**config.mk**
```make
export PLATFORM = asap7
export DESIGN_NAME = alu_arbiter
export DESIGN_NICKNAME = d
export VERILOG_FILES = /design/src/rtl/alu_arbiter.sv
export SDC_FILE = /design/constraint.sdc
export NUM_CORES = 1
export LEC_CHECK = 0
export ABC_AREA = 0
export BUFFER_PORTS_ARGS = -buffer_cell BUFx2_ASAP7_75t_R
export CAP_MARGIN = 0
export CORE_ASPECT_RATIO = 0.5
export CORE_MARGIN = 0.75
export CORE_UTILIZATION = 35
export CORNER = TC
export CTS_BUF_LIST = BUFx16f_ASAP7_75t_R
export CTS_CLUSTER_SIZE = 25
export DETAILED_ROUTE_END_ITERATION = 7
export PLACE_DENSITY = 0.65
export SYNTH_ARGS = -nofsm -noshare
export SYNTH_HDL_FRONTEND = slang
export SYNTH_SLANG_ARGS = --single-unit
```
**constraint.sdc**
```tcl
# times in ps, capacitances in fF
create_clock -name clk -period 300 [get_ports clk]
set_clock_uncertainty 5 [all_clocks]
set_input_delay 30 -clock clk [delete_from_list [all_inputs] [get_ports clk]]
set_output_delay 30 -clock clk [all_outputs]
set_load 3 [all_outputs]
```
**src/rtl/alu_arbiter.sv**
```systemverilog
// Two-requester arbiter in front of a shared external arithmetic unit (IDLE -> EXEC -> RESP).
// Define ALU_ARB_RR_EN for round-robin arbitration; otherwise requester 0 has fixed priority.
module alu_arbiter #(
  parameter int N = 8
) (
  input  logic           clk,
  input  logic           rst,
  input  logic [1:0]     req_valid,
  output logic [1:0]     req_ready,
  input  logic [2*N-1:0] req_a,
  input  logic [2*N-1:0] req_b,
  input  logic [3:0]     req_op,
  output logic [1:0]     rsp_valid,
  input  logic [1:0]     rsp_ready,
  output logic [N-1:0]   rsp_result,
  output logic           rsp_carry,
  output logic           rsp_neg,
  output logic [N-1:0]   alu_a,
  output logic [N-1:0]   alu_b,
  output logic           alu_s,
  input  logic [N-1:0]   alu_d0,
  input  logic [N-1:0]   alu_d1,
  input  logic [N-1:0]   alu_d2,
  input  logic [N-1:0]   alu_d3,
  input  logic           alu_carry,
  input  logic           alu_msb,
  output logic           busy
);

  localparam logic [1:0] IDLE = 2'd0;
  localparam logic [1:0] EXEC = 2'd1;
  localparam logic [1:0] RESP = 2'd2;

  logic [1:0]   state_reg, state_next;
  logic [N-1:0] a_reg, b_reg;
  logic [1:0]   op_reg;
  logic         grant_reg;
  logic [N-1:0] result_reg, result_next;
  logic         carry_reg, carry_next;
  logic         neg_reg, neg_next;
  logic         grant_idx;
  logic         accept;
  logic         rsp_done;

  logic [N-1:0] a_lane  [2];
  logic [N-1:0] b_lane  [2];
  logic [1:0]   op_lane [2];

  generate
    for (genvar gi = 0; gi < 2; gi++) begin : g_lane
      assign a_lane[gi]  = req_a[gi*N +: N];
      assign b_lane[gi]  = req_b[gi*N +: N];
      assign op_lane[gi] = req_op[2*gi +: 2];
    end
  endgenerate

`ifdef ALU_ARB_RR_EN
  logic last_grant_reg;

  always_ff @(posedge clk) begin
    if (!rst) begin
      last_grant_reg <= 1'b1;
    end else if (accept) begin
      last_grant_reg <= grant_idx;
    end
  end
`endif

  always_comb begin
    grant_idx = 1'b0;
    if (req_valid == 2'b10) begin
      grant_idx = 1'b1;
    end else if (req_valid == 2'b11) begin
`ifdef ALU_ARB_RR_EN
      grant_idx = ~last_grant_reg;
`else
      grant_idx = 1'b0;
`endif
    end
  end

  // Ready is also gated by reset so nothing is offered while reset is held.
  assign req_ready = (rst && state_reg == IDLE && req_valid != 2'b00) ?
                     {grant_idx, ~grant_idx} : 2'b00;
  assign accept    = |(req_valid & req_ready);
  assign rsp_valid = (state_reg == RESP) ? {grant_reg, ~grant_reg} : 2'b00;
  assign rsp_done  = |(rsp_valid & rsp_ready);

  always_comb begin
    result_next = alu_d3;
    carry_next  = 1'b0;
    neg_next    = 1'b0;
    case (op_reg)
      2'b00: begin result_next = alu_d0; carry_next = alu_carry; neg_next = alu_msb; end
      2'b01: begin result_next = alu_d1; carry_next = alu_carry; neg_next = alu_msb; end
      2'b10: begin result_next = alu_d2; carry_next = alu_carry; end
      default: ;
    endcase
  end

  always_comb begin
    state_next = state_reg;
    case (state_reg)
      IDLE:    if (accept) state_next = EXEC;
      EXEC:    state_next = RESP;
      RESP:    if (rsp_done) state_next = IDLE;
      default: state_next = IDLE;
    endcase
  end

  always_ff @(posedge clk) begin
    if (!rst) begin
      state_reg  <= IDLE;
      a_reg      <= '0;
      b_reg      <= '0;
      op_reg     <= 2'b00;
      grant_reg  <= 1'b0;
      result_reg <= '0;
      carry_reg  <= 1'b0;
      neg_reg    <= 1'b0;
    end else begin
      state_reg <= state_next;
      if (accept) begin
        a_reg     <= a_lane[grant_idx];
        b_reg     <= b_lane[grant_idx];
        op_reg    <= op_lane[grant_idx];
        grant_reg <= grant_idx;
      end
      if (state_reg == EXEC) begin
        result_reg <= result_next;
        carry_reg  <= carry_next;
        neg_reg    <= neg_next;
      end
    end
  end

  assign alu_a      = a_reg;
  assign alu_b      = b_reg;
  assign alu_s      = (state_reg == EXEC) && (op_reg == 2'b01);
  assign rsp_result = result_reg;
  assign rsp_carry  = carry_reg;
  assign rsp_neg    = neg_reg;
  assign busy       = (state_reg != IDLE);

endmodule

```
==> results of run 1 <==
## cell usage in the layout (no fill, tap or decap), drive strengths merged
cell type / netlist / routed
OAI21: 2 / 2
OR2: 8 / 8
OA21: 36 / 36
OR3: 1 / 1
DFFHQN: 31 / 31
BUF: 16 / 117
AO22: 1 / 1
INV: 36 / 38
OA211: 11 / 11
AND3: 21 / 21
AO21: 16 / 16
AO32: 18 / 18
NAND2: 2 / 2
AND2: 16 / 16
## per-layer routing
layer	up-vias	part of all wire, %	global-route usage (%)
M7	-	0	0
M6	0	0	0
M5	0	6.4	2.68
M4	68	10	3.28
M3	169	44	14.9
M2	1213	39	16.6
M1	950	-	-
## layout make-up
cell class | count | area, um2 | share of cell area, %
multi-input cells | 132 | 13.0 | 37.2
flip-flops and latches | 31 | 9.04 | 25.8
repair buffers | 111 | 8.15 | 23.3
clock buffers | 6 | 1.92 | 5.49
inverters | 36 | 1.57 | 4.49
well taps | 42 | 1.22 | 3.50
clock inverters | 2 | 0.102 | 0.291
## worst reg2reg max path: cells and delay by family, from the launching register on
| kind | cells | stage delay (ps) |
|---|---|---|
| simple gates | 1 | 51 |
| flops | 1 | 66 |
| compound gates | 3 | 131 |
## how the worst max path moves through the flow
stage	startpoint	slack [ps]	end	cells past startpoint
global placement	state_reg[0]$_SDFFE_PN0P_	53	alu_b[7]$_SDFFE_PN0P_	4
floorplan	state_reg[1]$_SDFFE_PN0P_	69	alu_a[7]$_SDFFE_PN0P_	6
CTS	state_reg[1]$_SDFFE_PN0P_	16	req_ready[0]	4
finish	state_reg[0]$_SDFFE_PN0P_	15	req_ready[0]	4
global route	state_reg[0]$_SDFFE_PN0P_	6	req_ready[0]	4
detailed placement	state_reg[1]$_SDFFE_PN0P_	45	alu_a[5]$_SDFFE_PN0P_	4
## power groups by stage
| stage | Clock, mW | Combinational, mW | Sequential [mW] |
|---|---|---|---|
| 2_1_floorplan | 0 | 0.0711 | 0.145 |
| 3_3_place_gp | 0 | 0.100 | 0.146 |
| 3_5_place_dp | 0 | 0.101 | 0.146 |
| 4_1_cts | 0.196 | 0.101 | 0.143 |
| 5_1_grt | 0.200 | 0.106 | 0.144 |
| 6_report | 0.195 | 0.101 | 0.143 |
## logic make-up after synthesis
| family | count (synthesis) |
|---|---|
| DFF | 31 |
| and+or+nand+nor | 48 |
| buffers and inverters | 52 |
| AOI/OAI and AO/OA | 84 |
==> impl_results.md, run 1 <==
- Post-synthesis xor/xnor area fraction: 0%
- Final worst-path cycle share: 95.0%
- Leakage power of the design: 33.9 nW
- Shortest clock period the worst path allows after layout: 285 ps
- Total negative slack for setup checks: 0 ps
- Worst-case reg-to-reg path depth: 4
- Final cell count without fillers: 360
- Diodes inserted: 0
- Number of buffer and inverter stages on the critical path: 2
- Setup Crit Path Kind: register to output pin
- Clock tree from TritonCTS: built
- Placed cells: 352
- Sort of element at the start of the critical path: register
- GP Congestion: 0.558
- Power density of the placed cells: 12500 nW/um2
- Comb pwr share: 23.0%
- Average wire per cell in the routed design: 1.77 um
- Share of Yosys cell area claimed by the top area cell type: 36.2%
- IR drop worst, VDD: 0.00585 V
- CTS hold repair buffers: 0
- Synthesized instance count: 215
- Reg2reg end: op_reg[0]$_SDFFE_PN0P_
- Cell breakdown of the critical path: AND3x1, BUFx3, AND2x2, BUFx2
- Number of global-route vias before repair: 2468
- Iteration-0 DRC count of the detailed router: 51
- Number of pins with negative max-slew slack in the final report: 0
- IO Pins: 108
- Worst hold margin: 24.7 ps
- CTS clock-pin slew for the worst setup and hold paths: 10 ps
- DRC violation count after routing: 0
- Total of max-cap violations: 0
- Actual slew at the worst max-slew pin: 120 ps
- Pre-CTS setup slack: 45.0 ps
- Wire length of the first global-routing pass: 1.01 mm
- Share of total power consumed by net switching: 24.5%
- Ys Warns: 1
- Slew Limit Headroom: 62.5%
- Top delay family on crit path: simple AND/OR/NAND/NOR gates
- Unrepaired setup endpoints after global routing: no
- Source of the worst hold timing path: req_a[6]
- Routed length on M4: 64 um
- Via count: 2400
- Pin count of the biggest net entering global routing: 31
- Worst-case clock buffer depth: 2
- Most area-consuming cells after synthesis: DFFHQNx1_ASAP7_75t_R 36%, OA21x2_ASAP7_75t_R 15%, AO32x1_ASAP7_75t_R 8.4%, AND3x1_ASAP7_75t_R 7.4%, INVx1_ASAP7_75t_R 6.3%
- Classification of the worst-slack hold path: input port to register
- Number of fill cells in the layout: 380
- Total of cells resized after clock tree synthesis: 0
- M2 wire length: 250 um
- Post-synthesis compound-gate area fraction: 35.4%
- Post-layout instance area: 35.0 um2
- Horiz. Die Dim: 13.4 um
- Count of input and output buffers: 107
- Final HPWL DP: 481 um
- Skew-Pair Late Insertion Delay: 39 ps
- P_sw: 0.108 mW
- Setup ws final: 15.0 ps
- H-tree depth: 2
- Clock buffer count from CTS: 5
- Maximum frequency from static timing analysis: 3510 MHz
- Average via count per standard cell: 6.67
- Beginning of the worst register-to-register path: state_reg[0]$_SDFFE_PN0P_
- Congestion Overflow GR: 0
- Cell taking the most area after synthesis: DFFHQNx1_ASAP7_75t_R
- R2R setup slack: 42 ps
- Total power after layout: 0.439 mW
- Slowest stage delay, CP: 66 ps
- Crit path max-delay cell type: DFFHQNx1_ASAP7_75t_R
- Internal power summed over all cells: 0.331 mW
- Total number of clock tree sinks: 31
- Worst path arrival time: 250 ps
- Relative area change from synthesis to final layout: 40.4%
- Worst Setup End Kind: output pin
- Ratio of cells with drive above 1 in the final layout: 59.4%
- Average instance area after synthesis: 0.116 um2
- Cell Rows: 21
- Total Wirelength: 636 um
- Setup violation total in the final timing report: 0
- Most used flip-flop cell after synthesis: DFFHQNx1_ASAP7_75t_R
- Post-Syn Nets: 291
- Die outline height: 7.47 um
- Core utilization of the finished layout: 52.0%
- Worst hold endpoint: alu_a[6]$_SDFFE_PN0P_
- Total Die Area: 100 um2
- Depth of the worst hold-timing path: 3
- Master cell of the clock root buffer: BUFx16f_ASAP7_75t_R
- Portion of the post-synthesis area used by sequential elements: 36.2%
- Routed wl M3: 280 um
- Proportion of synthesized flip-flops having asynchronous set or reset: 0%
- Final Hold Violating Endpoints: 0
- Post CTS Setup Buffer Count: 0
- Clk pwr share: 44.3%
- GRT Resource Usage Total: 7.66%
- Number of optimization iterations in the first detailed-route pass: 3
- Ranking of synthesized cells by instance count: 36 x INVx1_ASAP7_75t_R, 36 x OA21x2_ASAP7_75t_R, 31 x DFFHQNx1_ASAP7_75t_R
- Combined area of all synthesized cells: 24.9 um2
- Critical path peak fanout: 19
- Simple-gate share of the synthesized area: 16.8%
- Placed Area: 33.0 um2
- Outcome: completed
- Detail Route Antenna Nets: 0
- Post-synth cell types: 15
- Final net count: 393
- Fraction of the mapped netlist area in adder cells: 0%
- Largest family of logic cells by synthesized area: compound AO/OA/AOI/OAI gates
- WP data required: 265 ps
- Relative contribution of sequential cells to total power: 32.7%
- Initial Utilization: 37.0%
- Area of the core: 67.4 um2
- Register bit total from synthesis: 31
No activity file was read; power rests on OpenSTA's default activity.
==> run 2, diff against run 1 <==
--- a/config.mk
+++ b/config.mk
@@ -5,7 +5,7 @@
 export SDC_FILE = /design/constraint.sdc
 export NUM_CORES = 1
 export LEC_CHECK = 0
-export ABC_AREA = 0
+export ABC_AREA = 1
 export BUFFER_PORTS_ARGS = -buffer_cell BUFx2_ASAP7_75t_R
 export CAP_MARGIN = 0
 export CORE_ASPECT_RATIO = 0.5
@@ -15,7 +15,6 @@
 export CTS_BUF_LIST = BUFx16f_ASAP7_75t_R
 export CTS_CLUSTER_SIZE = 25
 export DETAILED_ROUTE_END_ITERATION = 7
-export PLACE_DENSITY = 0.65
 export SYNTH_ARGS = -nofsm -noshare
 export SYNTH_HDL_FRONTEND = slang
 export SYNTH_SLANG_ARGS = --single-unit
==> impl_results.md, run 2 <==
- Outcome: completed
- Beginning of the worst register-to-register path: state_reg[0]$_SDFFE_PN0P_
- M2 wire length: 307 um
- Via count: 2770
- Pre-CTS setup slack: 59.6 ps
- Number of buffer and inverter stages on the critical path: 3
- Total of cells resized after clock tree synthesis: 0
- Portion of the post-synthesis area used by sequential elements: 28.3%
- Worst-case reg-to-reg path depth: 5
- Average via count per standard cell: 6.50
- Total of max-cap violations: 0
- Share of Yosys cell area claimed by the top area cell type: 28.3%
- GP Congestion: 0.569
- Placed cells: 419
- Detail Route Antenna Nets: 0
- Iteration-0 DRC count of the detailed router: 21
- Ratio of cells with drive above 1 in the final layout: 41.0%
- Setup Crit Path Kind: register to output pin
- H-tree depth: 2
- Proportion of synthesized flip-flops having asynchronous set or reset: 0%
- Relative area change from synthesis to final layout: 32.8%
- Final HPWL DP: 627 um
- Worst hold endpoint: rsp_result[6]$_SDFFE_PN0P_
- Wire length of the first global-routing pass: 1.24 mm
- Total Wirelength: 791 um
- Average instance area after synthesis: 0.118 um2
- Average wire per cell in the routed design: 1.86 um
- Ys Warns: 1
- Clock buffer count from CTS: 5
- Clk pwr share: 38.6%
- Initial Utilization: 36.6%
- Congestion Overflow GR: 0
- Die outline height: 8.26 um
- Actual slew at the worst max-slew pin: 130 ps
- Share of total power consumed by net switching: 30.4%
- Routed length on M4: 73 um
- CTS clock-pin slew for the worst setup and hold paths: 9 ps
- Worst path arrival time: 248 ps
- Maximum frequency from static timing analysis: 3540 MHz
- Number of optimization iterations in the first detailed-route pass: 3
- Area taken by multi-input logic gates: 19.7 um2
- Classification of the worst-slack hold path: input port to register
- Depth of the worst hold-timing path: 3
- Total negative slack for setup checks: 0 ps
- Slowest stage delay, CP: 71 ps
- Slew Limit Headroom: 59.3%
- Post-Syn Nets: 347
- Setup ws final: 17.5 ps
- Register bit total from synthesis: 31
- Combined area of all synthesized cells: 32.0 um2
- Final Hold Violating Endpoints: 0
- Cell breakdown of the critical path: NAND2x1, BUFx3, OR4x1, INVx1, BUFx2
- P_sw: 0.134 mW
- Relative contribution of sequential cells to total power: 32.8%
- Cell taking the most area after synthesis: DFFHQNx1_ASAP7_75t_R
- Area taken by flip-flops and latches: 9.04 um2
- R2R setup slack: 71 ps
- GRT Resource Usage Total: 7.97%
- Pin count of the biggest net entering global routing: 28
- Area of the core: 87.5 um2
- Crit path max-delay cell type: DFFHQNx1_ASAP7_75t_R
- Start point of the critical path: state_reg[0]$_SDFFE_PN0P_
- Count of input and output buffers: 107
- Worst-case clock buffer depth: 2
- Number of fill cells in the layout: 474
- Shortest clock period the worst path allows after layout: 283 ps
- Total power after layout: 0.442 mW
- Commonest non-fill, non-tap cells in the layout: 107 x BUFx2_ASAP7_75t_R, 38 x OAI21x1_ASAP7_75t_R, 37 x INVx1_ASAP7_75t_R
- IR drop worst, VDD: 0.00369 V
- Sort of element at the start of the critical path: register
- DRC violation count after routing: 0
- Post-synth cell types: 20
- Comb pwr share: 28.5%
- IO Pins: 108
- Final worst-path cycle share: 94.2%
- Skew-Pair Late Insertion Delay: 39 ps
- Unrepaired setup endpoints after global routing: no
- Final net count: 454
- Routed wl M3: 346 um
- Master cell of the clock root buffer: BUFx16f_ASAP7_75t_R
- Total number of clock tree sinks: 31
- WP data required: 265 ps
- Total Die Area: 124 um2
- Clock tree from TritonCTS: built
- Most area-consuming cells after synthesis: DFFHQNx1_ASAP7_75t_R 28%, OAI21x1_ASAP7_75t_R 14%, AOI21x1_ASAP7_75t_R 11%, NAND3x1_ASAP7_75t_R 8.5%, OA21x2_ASAP7_75t_R 8.0%
- Critical path peak fanout: 11
- Synthesized instance count: 271
- Final cell count without fillers: 426
- Leakage power of the design: 36.7 nW
- Power density of the placed cells: 10400 nW/um2
- CTS hold repair buffers: 0
- Post CTS Setup Buffer Count: 0
- Number of pins with negative max-slew slack in the final report: 0
- Most used flip-flop cell after synthesis: DFFHQNx1_ASAP7_75t_R
- Horiz. Die Dim: 15.0 um
- Reg2reg end: alu_a[4]$_SDFFE_PN0P_
- Top delay family on crit path: flip-flops
- Cell Rows: 24
- Top routing layer in use: M5
- Worst Setup End Kind: output pin
- Internal power summed over all cells: 0.308 mW
- Source of the worst hold timing path: alu_d3[6]
- Leading cell type in the layout, fill and taps excluded: BUFx2_ASAP7_75t_R
- Diodes inserted: 0
- Ranking of synthesized cells by instance count: 38 x OAI21x1_ASAP7_75t_R, 37 x INVx1_ASAP7_75t_R, 31 x DFFHQNx1_ASAP7_75t_R
- Number of global-route vias before repair: 2807
- Setup violation total in the final timing report: 0
- Most frequently used cell type in the post-synthesis netlist: OAI21x1_ASAP7_75t_R
- Worst hold margin: 11.3 ps
## run 2: cell types whose count changed in the layout (fill, tap and decap cells not counted), sizes merged, moves of 7 or more
cell / previous run / this run
AND2: 16 / 1
AO21: 16 / 9
AO32: 18 / 0
AOI21: 0 / 30
BUF: 117 / 124
NAND2: 2 / 20
NAND3: 0 / 17
NOR2: 0 / 16
OA21: 36 / 25
OA211: 11 / 0
OAI21: 2 / 38
OR2: 8 / 0
## run 2: kinds of logic after synthesis
kind of cell           after synthesis  share of synthesized area, %
AOI/OAI and AO/OA                  102                          35.2
buffers and inverters               58                          10.3
and+or+nand+nor                     80                          26.2
DFF                                 31                          28.3
## run 2: area by class of cell
class                   instances  share of cell area, %
well taps                      48                   3.30
repair buffers                119                   21.0
flip-flops and latches         31                   21.3
inverters                      39                   4.12
clock buffers                   5                   3.78
clock inverters                 2                  0.275
multi-input cells             182                   46.3
## run 2: routing by layer
| metal | global-route usage (%) | vias up |
|---|---|---|
| M4 | 3.31 | 82 |
| M3 | 14.6 | 169 |
| M5 | 4.33 | 0 |
| M7 | 0 | - |
| M6 | 0 | 0 |
| M2 | 16.8 | 1406 |
| M1 | - | 1113 |
## run 2: worst reg2reg max path, stage delays in order (launching register included)
cell,delay [ps]
DFFHQNx1_ASAP7_75t_R,71
NAND2x1_ASAP7_75t_R,26
NOR2x2_ASAP7_75t_R,37
BUFx6f_ASAP7_75t_R,40
OAI21x1_ASAP7_75t_R,20
AOI21x1_ASAP7_75t_R,14
## run 2: how the worst max path moves through the flow
stage / cells after the start / to
after global routing: 5 / req_ready[1]
after global placement: 5 / req_ready[1]
final: 5 / req_ready[1]
after CTS: 5 / req_ready[1]
after floorplan: 4 / req_ready[1]
after detailed placement: 5 / req_ready[1]
## run 2: power groups by stage
| stage | combinational [mW] | sequential, mW | clock [mW] |
|---|---|---|---|
| after floorplan | 0.0906 | 0.146 | 0 |
| after global placement | 0.126 | 0.148 | 0 |
| after detailed placement | 0.127 | 0.148 | 0 |
| after CTS | 0.127 | 0.145 | 0.172 |
| after global routing | 0.133 | 0.146 | 0.177 |
| final | 0.126 | 0.145 | 0.171 |
## run 2: per-stage QoR
| step | instance area (um2) | util, % |
|---|---|---|
| after floorplan | 32.0 | - |
| after global placement | 40.8 | 46.6 |
| after detailed placement | 40.8 | 46.6 |
| after CTS | 42.5 | 48.6 |
| after global routing | 42.5 | 48.6 |
| final | 42.5 | 48.6 |
==> run 3, diff against run 2 <==
--- a/config.mk
+++ b/config.mk
@@ -8,6 +8,8 @@
 export ABC_AREA = 1
 export BUFFER_PORTS_ARGS = -buffer_cell BUFx2_ASAP7_75t_R
 export CAP_MARGIN = 0
+export CELL_PAD_IN_SITES_DETAIL_PLACEMENT = 1
+export CELL_PAD_IN_SITES_GLOBAL_PLACEMENT = 1
 export CORE_ASPECT_RATIO = 0.5
 export CORE_MARGIN = 0.75
 export CORE_UTILIZATION = 35
@@ -15,6 +17,7 @@
 export CTS_BUF_LIST = BUFx16f_ASAP7_75t_R
 export CTS_CLUSTER_SIZE = 25
 export DETAILED_ROUTE_END_ITERATION = 7
+export PLACE_DENSITY_LB_ADDON = 0.1
 export SYNTH_ARGS = -nofsm -noshare
 export SYNTH_HDL_FRONTEND = slang
 export SYNTH_SLANG_ARGS = --single-unit
==> impl_results.md, run 3 (same netlist as run 2, synthesis figures left out) <==
- Outcome: completed
- Area taken by multi-input logic gates: 19.7 um2
- Number of fill cells in the layout: 626
- Worst path arrival time: 251 ps
- Total negative slack for setup checks: 0 ps
- Clock buffer count from CTS: 5
- CTS hold repair buffers: 0
- Initial Utilization: 36.6%
- Comb pwr share: 28.5%
- Master cell of the clock root buffer: BUFx16f_ASAP7_75t_R
- Total of max-cap violations: 0
- Number of global-route vias before repair: 2875
- WP data required: 265 ps
- Detail Route Antenna Nets: 0
- Placed cells: 418
- Total Wirelength: 823 um
- GP Congestion: 0.601
- Skew-Pair Late Insertion Delay: 40 ps
- Setup violation total in the final timing report: 0
- Depth of the worst hold-timing path: 3
- Iteration-0 DRC count of the detailed router: 35
- Final HPWL DP: 640 um
- Final Hold Violating Endpoints: 0
- Diodes inserted: 0
- Worst Setup End Kind: output pin
- Relative area change from synthesis to final layout: 32.9%
- Area of the core: 87.5 um2
- Average wire per cell in the routed design: 1.93 um
- H-tree depth: 2
- Number of optimization iterations in the first detailed-route pass: 2
- Post-layout instance area: 42.5 um2
- Final cell count without fillers: 426
- Classification of the worst-slack hold path: input port to register
- IR drop worst, VDD: 0.00342 V
- Reg2reg end: alu_a[1]$_SDFFE_PN0P_
- Congestion Overflow GR: 0
- Count of input and output buffers: 107
- Pin count of the biggest net entering global routing: 28
- Pre-CTS setup slack: 57.8 ps
- Shortest clock period the worst path allows after layout: 286 ps
- Sort of element at the start of the critical path: register
- Maximum frequency from static timing analysis: 3500 MHz
- Clock tree from TritonCTS: built
- Worst hold margin: 9.84 ps
- Core utilization of the finished layout: 48.6%
- Number of pins with negative max-slew slack in the final report: 0
- Total number of clock tree sinks: 31
- Power density of the placed cells: 10500 nW/um2
- Crit path max-delay cell type: DFFHQNx1_ASAP7_75t_R
- Total power after layout: 0.445 mW
- Share of total power consumed by net switching: 30.7%
- Final worst-path cycle share: 95.3%
- Horiz. Die Dim: 15.0 um
- Leakage power of the design: 36.7 nW
- Area taken by flip-flops and latches: 9.04 um2
- Total of cells resized after clock tree synthesis: 0
- Post CTS Setup Buffer Count: 0
- Critical path peak fanout: 12
- Worst hold endpoint: rsp_result[1]$_SDFFE_PN0P_
- Routed length on M4: 67 um
- Internal power summed over all cells: 0.308 mW
- Average via count per standard cell: 6.47
- P_sw: 0.137 mW
- Worst-case reg-to-reg path depth: 5
- R2R setup slack: 69 ps
- Slew Limit Headroom: 59.1%
- CTS clock-pin slew for the worst setup and hold paths: 10 ps
- Routed wl M3: 371 um
- Via count: 2755
- GRT Resource Usage Total: 8.40%
- Cell Rows: 24
- Commonest non-fill, non-tap cells in the layout: 107 x BUFx2_ASAP7_75t_R, 38 x INVx1_ASAP7_75t_R, 38 x OAI21x1_ASAP7_75t_R
- Actual slew at the worst max-slew pin: 131 ps
- Wire length of the first global-routing pass: 1.30 mm
- Worst-case clock buffer depth: 2
- Relative contribution of sequential cells to total power: 32.5%
- Setup ws final: 14.0 ps
- Beginning of the worst register-to-register path: state_reg[0]$_SDFFE_PN0P_
- Total Die Area: 124 um2
- Unrepaired setup endpoints after global routing: no
- Ratio of cells with drive above 1 in the final layout: 40.7%
- Placed Area: 40.7 um2
- Cell breakdown of the critical path: NAND2x1, NOR2x2, OA21x2, BUFx2
- Clk pwr share: 39.0%
- Final net count: 453
- Setup Crit Path Kind: register to output pin
- Slowest stage delay, CP: 70 ps
- M2 wire length: 327 um
- Leading cell type in the layout, fill and taps excluded: BUFx2_ASAP7_75t_R
- IO Pins: 108
- Die outline height: 8.26 um
- DRC violation count after routing: 0
- Source of the worst hold timing path: alu_d3[1]
[run 3: changes by cell type in the layout (fill, tap and decap cells not counted), sizes merged]
cell  delta
BUF      -1
INV      +1
[run 3: worst max-delay path by stage]
stage | startpoint | cells after the start | end | slack (ps)
floorplan | state_reg[0]$_SDFFE_PN0P_ | 4 | req_ready[1] | 73
global placement | state_reg[0]$_SDFFE_PN0P_ | 4 | req_ready[0] | 61
detailed placement | state_reg[0]$_SDFFE_PN0P_ | 4 | req_ready[0] | 58
CTS | state_reg[0]$_SDFFE_PN0P_ | 4 | req_ready[0] | 12
global route | state_reg[0]$_SDFFE_PN0P_ | 4 | req_ready[0] | 6
finish | state_reg[0]$_SDFFE_PN0P_ | 4 | req_ready[0] | 14
[run 3: per-layer routing]
| layer | share of wire [%] | vias up | global-route usage (%) |
|---|---|---|---|
| M1 | - | 1112 | - |
| M7 | 0 | - | 0 |
| M4 | 8.1 | 72 | 3.76 |
| M6 | 0 | 0 | 0 |
| M3 | 45 | 170 | 16.4 |
| M5 | 6.8 | 0 | 3.95 |
| M2 | 40 | 1401 | 16.9 |
[run 3: power groups by stage]
stage,sequential [mW],clock (mW),combinational [mW]
after floorplan,0.146,0,0.0906
after global placement,0.147,0,0.126
after detailed placement,0.148,0,0.128
after CTS,0.145,0.174,0.128
after global routing,0.145,0.179,0.134
final,0.145,0.174,0.127
[run 3: worst max-delay path, delay by kind of cell, from the launching register on]
kind | cells | cell delay [ps]
AO/OA/AOI/OAI | 1 | 34
buffers and inverters | 1 | 25
flip-flops | 1 | 70
AND/OR/NAND/NOR | 2 | 80
[run 3: area by class of cell]
type	count	area share (%)
timing repair buffer	118	20.9
clock inverter	3	0.377
clock buffer	5	3.77
multi-input combinational	182	46.3
tap	48	3.29
sequential	31	21.3
inverter	39	4.12
